===== src/rtl/mips_mem_pkg.sv =====
// Shared definitions for the load/store sequencer: access size codes, FSM
// state encoding and size/alignment helpers.
package mips_mem_pkg;

    // Access size codes as presented on req_size.
    localparam logic [1:0] SZ_BYTE    = 2'b00;
    localparam logic [1:0] SZ_HALF    = 2'b01;
    localparam logic [1:0] SZ_WORD    = 2'b10;
    localparam logic [1:0] SZ_ILLEGAL = 2'b11;

    // Sequencer FSM states.
    typedef enum logic [1:0] {
        ST_IDLE = 2'b00,
        ST_XFER = 2'b01,
        ST_RESP = 2'b10
    } state_t;

    // Number of single-byte memory accesses needed for a size code.
    function automatic logic [2:0] size_to_nbytes(input logic [1:0] size);
        logic [2:0] nbytes;
        case (size)
            SZ_BYTE: nbytes = 3'd1;
            SZ_HALF: nbytes = 3'd2;
            SZ_WORD: nbytes = 3'd4;
            default: nbytes = 3'd0;
        endcase
        return nbytes;
    endfunction

    // A request is rejected for an illegal size or a misaligned address.
    function automatic logic req_is_bad(input logic [1:0] size, input logic [1:0] addr_lo);
        logic bad;
        case (size)
            SZ_BYTE: bad = 1'b0;
            SZ_HALF: bad = addr_lo[0];
            SZ_WORD: bad = (addr_lo != 2'b00);
            default: bad = 1'b1;
        endcase
        return bad;
    endfunction

endpackage


===== src/rtl/load_store_sequencer_load_extend.sv =====
// Sign/zero extension of the reassembled big-endian load data. The
// accumulator is right-justified, so the loaded value always sits in the
// low bytes regardless of size.
module load_extend
    import mips_mem_pkg::*;
(
    input  logic [31:0] acc,
    input  logic [1:0]  size,
    input  logic        is_unsigned,
    output logic [31:0] result
);

    // Pick the sign bit for the access width and fill the upper bits.
    always_comb begin
        result = acc;
        case (size)
            SZ_BYTE: result = {{24{acc[7]  & ~is_unsigned}}, acc[7:0]};
            SZ_HALF: result = {{16{acc[15] & ~is_unsigned}}, acc[15:0]};
            default: result = acc;
        endcase
    end

endmodule


===== src/rtl/load_store_sequencer.sv =====
// Load/store sequencer between the MEM stage and a byte-wide data memory.
// One request at a time is split into 1/2/4 byte accesses, MSB first
// (big-endian), and answered with a single response.
module load_store_sequencer
    import mips_mem_pkg::*;
#(
    parameter int MEMORY_SIZE = 16384,
    parameter int ADDR_WIDTH  = $clog2(MEMORY_SIZE)
) (
    input  logic                  clk,
    input  logic                  rst,
    input  logic                  req_valid,
    output logic                  req_ready,
    input  logic                  req_store,
    input  logic [1:0]            req_size,
    input  logic                  req_unsigned,
    input  logic [ADDR_WIDTH-1:0] req_addr,
    input  logic [31:0]           req_wdata,
    output logic                  resp_valid,
    input  logic                  resp_ready,
    output logic [31:0]           resp_rdata,
    output logic                  resp_err,
    output logic [ADDR_WIDTH-1:0] mem_addr,
    output logic                  mem_we,
    output logic [7:0]            mem_wdata,
    input  logic [7:0]            mem_rdata
);

    state_t                state_q,    state_d;
    logic [1:0]            cnt_q,      cnt_d;
    logic [1:0]            nlast_q,    nlast_d;     // index of the final byte (N-1)
    logic [ADDR_WIDTH-1:0] addr_q,     addr_d;
    logic [31:0]           wdata_q,    wdata_d;
    logic [1:0]            size_q,     size_d;
    logic                  store_q,    store_d;
    logic                  unsigned_q, unsigned_d;
    logic [31:0]           acc_q,      acc_d;
    logic [31:0]           rdata_q,    rdata_d;
    logic                  err_q,      err_d;

    logic [31:0]           acc_shift;
    logic [31:0]           ext_result;
    logic [2:0]            req_nbytes;
    logic [1:0]            byte_sel;

    // The final byte is shifted in on the same edge the response is built,
    // so extension works on the accumulator including the current byte.
    assign acc_shift  = {acc_q[23:0], mem_rdata};
    assign req_nbytes = size_to_nbytes(req_size);

    load_extend u_load_extend (
        .acc         (acc_shift),
        .size        (size_q),
        .is_unsigned (unsigned_q),
        .result      (ext_result)
    );

    // State and datapath registers.
    always_ff @(posedge clk) begin
        if (rst) begin
            state_q    <= ST_IDLE;
            cnt_q      <= 2'd0;
            nlast_q    <= 2'd0;
            addr_q     <= '0;
            wdata_q    <= 32'd0;
            size_q     <= SZ_BYTE;
            store_q    <= 1'b0;
            unsigned_q <= 1'b0;
            acc_q      <= 32'd0;
            rdata_q    <= 32'd0;
            err_q      <= 1'b0;
        end else begin
            state_q    <= state_d;
            cnt_q      <= cnt_d;
            nlast_q    <= nlast_d;
            addr_q     <= addr_d;
            wdata_q    <= wdata_d;
            size_q     <= size_d;
            store_q    <= store_d;
            unsigned_q <= unsigned_d;
            acc_q      <= acc_d;
            rdata_q    <= rdata_d;
            err_q      <= err_d;
        end
    end

    // Next-state logic and handshake outputs.
    always_comb begin
        state_d    = state_q;
        cnt_d      = cnt_q;
        nlast_d    = nlast_q;
        addr_d     = addr_q;
        wdata_d    = wdata_q;
        size_d     = size_q;
        store_d    = store_q;
        unsigned_d = unsigned_q;
        acc_d      = acc_q;
        rdata_d    = rdata_q;
        err_d      = err_q;
        req_ready  = 1'b0;
        resp_valid = 1'b0;

        case (state_q)
            ST_IDLE: begin
                req_ready = 1'b1;
                if (req_valid) begin
                    addr_d     = req_addr;
                    wdata_d    = req_wdata;
                    size_d     = req_size;
                    store_d    = req_store;
                    unsigned_d = req_unsigned;
                    cnt_d      = 2'd0;
                    acc_d      = 32'd0;
                    rdata_d    = 32'd0;
                    if (req_is_bad(req_size, req_addr[1:0])) begin
                        // Rejected without touching memory.
                        err_d   = 1'b1;
                        state_d = ST_RESP;
                    end else begin
                        err_d   = 1'b0;
                        nlast_d = 2'(req_nbytes - 3'd1);
                        state_d = ST_XFER;
                    end
                end
            end

            ST_XFER: begin
                if (!store_q) begin
                    acc_d = acc_shift;
                end
                if (cnt_q == nlast_q) begin
                    rdata_d = store_q ? 32'd0 : ext_result;
                    state_d = ST_RESP;
                end else begin
                    cnt_d = cnt_q + 2'd1;
                end
            end

            ST_RESP: begin
                resp_valid = 1'b1;
                if (resp_ready) begin
                    state_d = ST_IDLE;
                end
            end

            default: begin
                state_d = ST_IDLE;
            end
        endcase
    end

    assign resp_rdata = rdata_q;
    assign resp_err   = err_q;

    // Store bytes leave MSB first: byte N-1-cnt of the right-justified data.
    assign byte_sel = nlast_q - cnt_q;

    // Memory port, driven only while transferring; the write strobe is
    // additionally gated by reset so a reset cycle never writes.
    always_comb begin
        mem_addr  = '0;
        mem_we    = 1'b0;
        mem_wdata = 8'd0;
        if (state_q == ST_XFER) begin
            mem_addr = addr_q + ADDR_WIDTH'(cnt_q);
            if (store_q) begin
                mem_we    = ~rst;
                mem_wdata = wdata_q[{byte_sel, 3'b000} +: 8];
            end
        end
    end

endmodule

===== config.mk =====
export PLATFORM = asap7
export DESIGN_NAME = load_store_sequencer
export DESIGN_NICKNAME = d
export VERILOG_FILES = /design/src/rtl/mips_mem_pkg.sv /design/src/rtl/load_store_sequencer_load_extend.sv /design/src/rtl/load_store_sequencer.sv
export SDC_FILE = /design/constraint.sdc
export NUM_CORES = 1
export LEC_CHECK = 0
export ABC_CLOCK_PERIOD_IN_PS = 269
export BUFFER_PORTS_ARGS = -buffer_cell BUFx2_ASAP7_75t_R
export CORE_MARGIN = 1.5
export CORE_UTILIZATION = 31
export CORNER = TC
export CTS_BUF_LIST = BUFx8_ASAP7_75t_R BUFx16f_ASAP7_75t_R
export DETAILED_ROUTE_END_ITERATION = 8
export PLACE_DENSITY = 0.53
export SYNTH_ARGS = -nofsm -noshare
export SYNTH_HDL_FRONTEND = slang
export SYNTH_HIERARCHICAL = 1
export SYNTH_MINIMUM_KEEP_SIZE = 0
export SYNTH_SLANG_ARGS = --single-unit

===== constraint.sdc =====
# times in ps, capacitances in fF
create_clock -name clk -period 269 [get_ports clk]
set_input_delay 13.45 -clock clk [delete_from_list [all_inputs] [get_ports clk]]
set_output_delay 13.45 -clock clk [all_outputs]
set_load 1 [all_outputs]

==> results.md, run 1 <==
- Status: complete, but fails checks
- Failing checks: negative setup slack
- Fraction of layout cells with a size suffix above 1: 48.9%
- Final net count: 1,066
- Routed vias: 7,447
- Synth Flop Type: DFFHQNx1
- Number of setup violations in the final report: 53
- Post-synthesis compound-gate area fraction: 28.4%
- Drt first pass iters: 4
- Ys Warns: 33
- Num rows: 62
- Largest family of logic cells by synthesized area: compound AO/OA/AOI/OAI gates
- Most frequent cells in the layout: BUFx2, DFFHQNx1, INVx1, NAND2x1, AO21x1
- Area of the mapped netlist: 88.2 µm²
- Startpoint Class: flip-flop
- Avg Cell Area, Syn: 0.123 µm²
- Setup Skew: 6.09 ps
- P&R area growth vs syn: 37.9%
- Starting Density: 31.3%
- Clock root buffer: BUFx8
- Critical path class: reg2out
- Rel. slew slack: 62.9%
- Worst path slowest cell: DFFHQNx1
- Most common cell after layout, fill and taps aside: BUFx2
- Wirelength per Cell: 1.98 µm
- Worst-skew pair later-pin latency: 77 ps
- Max-slew violation count: 0
- Setup TNS Final: -1720 ps
- Shortest period the worst path allows: 361 ps
- Crit-path most repeated cell: BUFx3
- Post-synthesis adder-cell area fraction: 0.231%
- WP data required: 256 ps
- Critical path cell sequence: OR2x2, FAx1, INVx1, BUFx3, OR4x1, XOR2x2, AND2x2, BUFx3
- Detail Route M4 WL: 160 µm
- Total power: 0.00168 W
- Pwr/cell area: 13,800 mW/mm²
- Post-DP HPWL: 1.48 mm
- Max stage delay on crit path: 52 ps
- Die Y: 19.9 µm
- CP Buf/Inv Count: 3
- M3 wire length: 1.07 mm
- GR Overflow Total: 0
- Worst Path Arrival: 347 ps
- Max Cap Viol: 0
- Core area: 282 µm²
- Vias in the first global route: 7,212
- Part of the power in combinational logic: 18.6%
- Seq cells post-synth: 113
- Setup WS pre-CTS: -17.8 ps
- Syn Nets: 783
- PortBufs: 119
- Asr flop ratio synth: 0%
- Residual DRC: 0
- Setup WS post-layout: -91.6 ps
- CTS Buf Count: 17
- Register area: 33.0 µm²
- Xor-xnor portion of the synthesized cell area: 1.64%
- RSZ-0062 raised after global routing: true
- Seq/Total Area, Yosys: 37.3%
- Sequential power share: 33.5%
- CTS tree: built
- Final wirelength: 2.25 mm
- Max Root-Sink Buffers: 2
- Number of fill cells: 1,509
- Tot GR Track Use: 6.88%
- Hold Vio Cnt, Final: 0
- Worst-Margin Slew: 119 ps
- Hold WS: 1.89 ps
- H-tree level count: 4
- Clock Sinks: 113
- Dpl cell area: 99.0 µm²
- Die Width: 19.9 µm
- Clock Power Share: 47.9%
- Die area: 395 µm²
- Crit. End Element: output port
- Detail Route Antenna Nets: 0
- Fmax: 2770 MHz
- Simple-Gate Fraction of Synth Area: 20.4%
- CP top delay family: simple AND/OR/NAND/NOR gates
- Largest net degree at the start of global routing: 55
- DR vias/cell: 6.54
- Worst-path clk slew: 12 ps
- Ant. Diodes: 0
- Switching part of the total: 25.1%
- First-pass GRT wire length: 3.49 mm
- # IOs: 120
- 1st-iter DRT viols: 182
- CP max FO: 4
- Post-route cell area: 122 µm²
- GP Congestion: 0.527
- Fin crit share: 134%
- WL M2: 942 µm
- Psw: 0.000422 W
- Synth cell types: 30
- Internal power: 0.00126 W
- Leakage: 119 nW
- VDD IR-drop max: 6790 µV
- Mapped Cells: 720
- Multi-input logic area: 45.3 µm²
- Hold Path Class: in2reg
-- worst min-delay path, cell delays in order --
cell and delay (ps):
BUFx2 15, BUFx2 17, BUFx2 19, NAND2x1 13
AOI21x1 10
-- layer usage --
metal  GRT usage, %  vias to the layer above
M7                0                        -
M6                0                        0
M1                -                     3026
M3             13.7                      312
M2             15.6                     4029
M4             2.19                       78
M5             2.00                        2
-- kinds of logic (layout without fill, tap and decap cells) --
family,Yosys count,count (layout)
AOI/OAI and AO/OA,226,226
xor gates and xnor gates,9,9
adders and majority gates,1,1
buffers and inverters,179,473
DFF,113,113
and+or+nand+nor,192,193
-- metrics by stage --
step | util [%] | instances
final | 43.1 | 1139
after global routing | 43.1 | 1139
after CTS | 42.7 | 1134
after detailed placement | 35.1 | 929
after global placement | 35.1 | 929
after floorplan | - | 720
-- synth_stat cells (3+ instances only) --
master / count / share of area, %
AO22x2: 10 / 1.7
OR2x2: 5 / 0.50
DFFHQNx1: 113 / 37
OAI21x1: 6 / 0.79
AOI21x1: 65 / 8.6
AND3x1: 14 / 1.4
AO221x1: 8 / 1.3
OR4x1: 12 / 1.4
OA21x2: 4 / 0.46
XNOR2x2: 3 / 0.55
OA211x2: 55 / 7.3
BUFx2: 65 / 5.4
AND2x2: 34 / 3.4
BUFx6f: 7 / 1.2
OR5x1: 33 / 4.4
AO21x1: 68 / 6.7
OR3x1: 13 / 1.3
AO22x1: 6 / 0.89
NAND2x1: 77 / 7.6
INVx1: 105 / 5.2
XOR2x2: 6 / 1.1
-- sequential cells by signal, indices dropped and copies added (netlist names) --
signal / count
resp_rdata: 32
unsigned_q: 1
resp_err: 1
cnt_q: 2
nlast_q: 2
store_q: 1
state_q: 2
size_q: 2
wdata_q: 32
acc_q: 24
addr_q: 14
-- timing repair --
action / in CTS / in global routing
setup buffers: 11 / 6
endpoints found under the hold margin: 75 / 0
hold buffers: 157 / 0
gates resized for setup: 48 / 16
cloned: 6 / 3
endpoints found under the setup margin: 51 / 107
pin swaps: 54 / 32
-- layout make-up --
class / count / area share (%)
Multi-Input combinational cell: 429 / 37.3
Sequential cell: 113 / 27.1
Timing Repair Buffer: 337 / 22.8
Clock buffer: 24 / 5.73
Inverter: 105 / 3.80
Tap cell: 124 / 2.97
Clock inverter: 7 / 0.396
-- power by group through the flow --
stage / clock network [W] / logic, W / registers, W
6_report: 0.000805 / 0.000314 / 0.000564
5_1_grt: 0.000834 / 0.000329 / 0.000565
4_1_cts: 0.000814 / 0.000303 / 0.000564
3_5_place_dp: 0 / 0.000249 / 0.000576
3_3_place_gp: 0 / 0.000249 / 0.000577
2_1_floorplan: 0 / 0.000201 / 0.000574
-- final timing paths --
check	startpoint	endpoint	slack [ps]	depth (start not counted)
worst max-delay path	addr_q[0]	mem_addr[9]	-92	8
worst min-delay path	mem_rdata[4]	acc_q[4]	2	5
worst max register to register	cnt_q[1]	resp_rdata[4]	-15	6
worst min register to register	resp_err	resp_err	65	1
(Power assumes the default switching activity.)
==> inputs of run 2 (changes only) <==
CORE_UTILIZATION = 25   (was 31)
PLACE_DENSITY = 0.45   (was 0.53)
==> run 2 against run 1 <==
The run still ends with negative setup slack unresolved; maximum frequency rose by 0.30%; flip-flop and latch count did not move; sequential share of layout area is 0.21 points lower; largest power group unchanged.
==> results.md, run 2 (synthesis results as in run 1) <==
- Worst Path Arrival: 346 ps (about the same)
- Startpoint Class: flip-flop
- Largest net degree at the start of global routing: 50 (-9.1%)
- Die area: 475 µm² (+20%)
- Drt first pass iters: 4 (unchanged)
- Shortest period the worst path allows: 360 ps (-1.09 ps)
- Fraction of layout cells with a size suffix above 1: 49.0% (+0.16 points)
- Worst-Margin Slew: 151 ps (+32.8 ps)
- Tot GR Track Use: 6.15% (-0.72 points)
- Clock Sinks: 113 (unchanged)
- Residual DRC: 0 (unchanged)
- Max Cap Viol: 0 (unchanged)
- Die Width: 21.8 µm (+9.6%)
- Most common cell after layout, fill and taps aside: BUFx2
- Detail Route M4 WL: 146 µm (-8.8%)
- M3 wire length: 1.24 mm (+16%)
- RSZ-0062 raised after global routing: true
- Detail Route Antenna Nets: 0 (unchanged)
- Critical path class: reg2out
- Most frequent cells in the layout: BUFx2, DFFHQNx1, INVx1, NAND2x1, AO21x1
- Worst-path clk slew: 11 ps (about the same)
- Hold Path Class: in2reg
- Status: complete, but fails checks
- Wirelength per Cell: 2.15 µm (+8.9%)
- Hold Vio Cnt, Final: 0 (unchanged)
- Post-DP HPWL: 1.62 mm (+9.5%)
- Num rows: 69 (+11%)
- Routed vias: 7,454 (+0.094%)
- Post-route cell area: 123 µm² (+0.84%)
- Number of fill cells: 1,834 (+22%)
- WL M2: 1.03 mm (+9.8%)
- Fin crit share: 134% (-0.40 points)
- Ant. Diodes: 0 (unchanged)
- CTS tree: built
- VDD IR-drop max: 6260 µV (-7.8%)
- CP max FO: 4 (unchanged)
- Max-slew violation count: 0 (unchanged)
- GR Overflow Total: 0 (unchanged)
- H-tree level count: 4 (unchanged)
- Die Y: 21.8 µm (+9.6%)
- Rel. slew slack: 52.7% (-10 points)
- # IOs: 120 (unchanged)
- P&R area growth vs syn: 39.0%
- Dpl cell area: 99.8 µm² (+0.77%)
- Vias in the first global route: 7,284 (+1.0%)
- Core area: 349 µm² (+24%)
- Crit. End Element: output port
- Setup WS post-layout: -90.6 ps (+1.09 ps)
- Setup TNS Final: -1855 ps (-136 ps)
- GP Congestion: 0.525 (-0.44%)
- Fmax: 2780 MHz (+0.30%)
- Finished Core Util: 35.1% (-8.0 points)
- WP data required: 256 ps (about the same)
- PortBufs: 119 (unchanged)
- Starting Density: 25.3% (-6.0 points)
- First-pass GRT wire length: 3.76 mm (+7.7%)
- Leakage: 120 nW (+0.57%)
- Worst-skew pair later-pin latency: 78 ps (+2 ps)
- 1st-iter DRT viols: 147 (-19%)
- Final wirelength: 2.50 mm (+11%)
- CTS Buf Count: 17 (unchanged)
- Clock root buffer: BUFx8
- DR vias/cell: 6.41 (-1.9%)
- Pwr/cell area: 13,500 mW/mm² (-2.7%)
- Setup Skew: 7.00 ps (+0.907 ps)
- Final net count: 1,074 (+0.75%)
- Max Root-Sink Buffers: 2 (unchanged)
- Number of setup violations in the final report: 53 (unchanged)
- Failing checks: negative setup slack
-- run 2: cell count changes in the layout (fill, tap and decap cells not counted), moves of 2 or more --
cell / before / now
BUFx6f: 16 / 27
AND2x2: 30 / 34
AND2x4: 4 / 0
BUFx3: 59 / 55
BUFx10: 2 / 0
BUFx16f: 20 / 18
BUFx8: 6 / 4
INVx2: 2 / 4
-- run 2: final cells by class --
| type | count | area [µm²] | area share, % |
|---|---|---|---|
| multi-input combinational | 431 | 45.4 | 37.0 |
| sequential | 113 | 33.0 | 26.9 |
| timing repair buffer | 343 | 28.5 | 23.2 |
| clock inverter | 10 | 0.642 | 0.523 |
| inverter | 105 | 4.62 | 3.77 |
| clock buffer | 22 | 6.47 | 5.28 |
| tap | 138 | 4.02 | 3.28 |
-- run 2: metal layers --
metal	track usage (%)	part of all wire (%)	up-vias
M3	12.6	49	282
M1	-	-	3045
M5	1.78	3.4	0
M6	0	0	0
M4	1.93	5.8	89
M2	13.6	41	4038
M7	0	0	-
-- run 2: final timing paths --
check,from,slack [ps],to,cells after the start
max,cnt_q[0],-91,mem_addr[9],8
min,req_unsigned,2,unsigned_q,4
max reg2reg,cnt_q[1],-20,resp_rdata[31],7
min reg2reg,resp_err,60,resp_err,1
-- run 2: critical path: stages, from the launching register on --
cell      delay (ps)
DFFHQNx1          51
OR2x2             28
FAx1              27
INVx1             18
BUFx3             24
OR4x1             46
XOR2x2            38
AND2x2            19
BUFx3             16
-- run 2: metrics by stage --
stage | power, W | setup slack (ps) | std cells | hold WS, ps
after floorplan | 0.000776 | -19.6 | 720 | 23.3
after global placement | 0.000829 | -12.2 | 947 | 44.5
after detailed placement | 0.000829 | -12.9 | 947 | 44.1
after CTS | 0.00165 | -92.4 | 1151 | 0.117
after global routing | 0.00170 | -104 | 1162 | 0.133
final | 0.00165 | -90.6 | 1162 | 2.39
-- run 2: power breakdown --
group	switching, W	internal, W
logic	0.000148	0.000167
clock network	0.000256	0.000516
registers	0.0000225	0.000542
total	0.000426	0.00123
-- run 2: timing repair --
action	CTS	global route
hold endpoints to repair	78	1
resized for setup	45	20
pin swaps	43	6
setup endpoints to repair	50	88
cloned	9	6
setup buffers	15	5
hold buffers	150	1
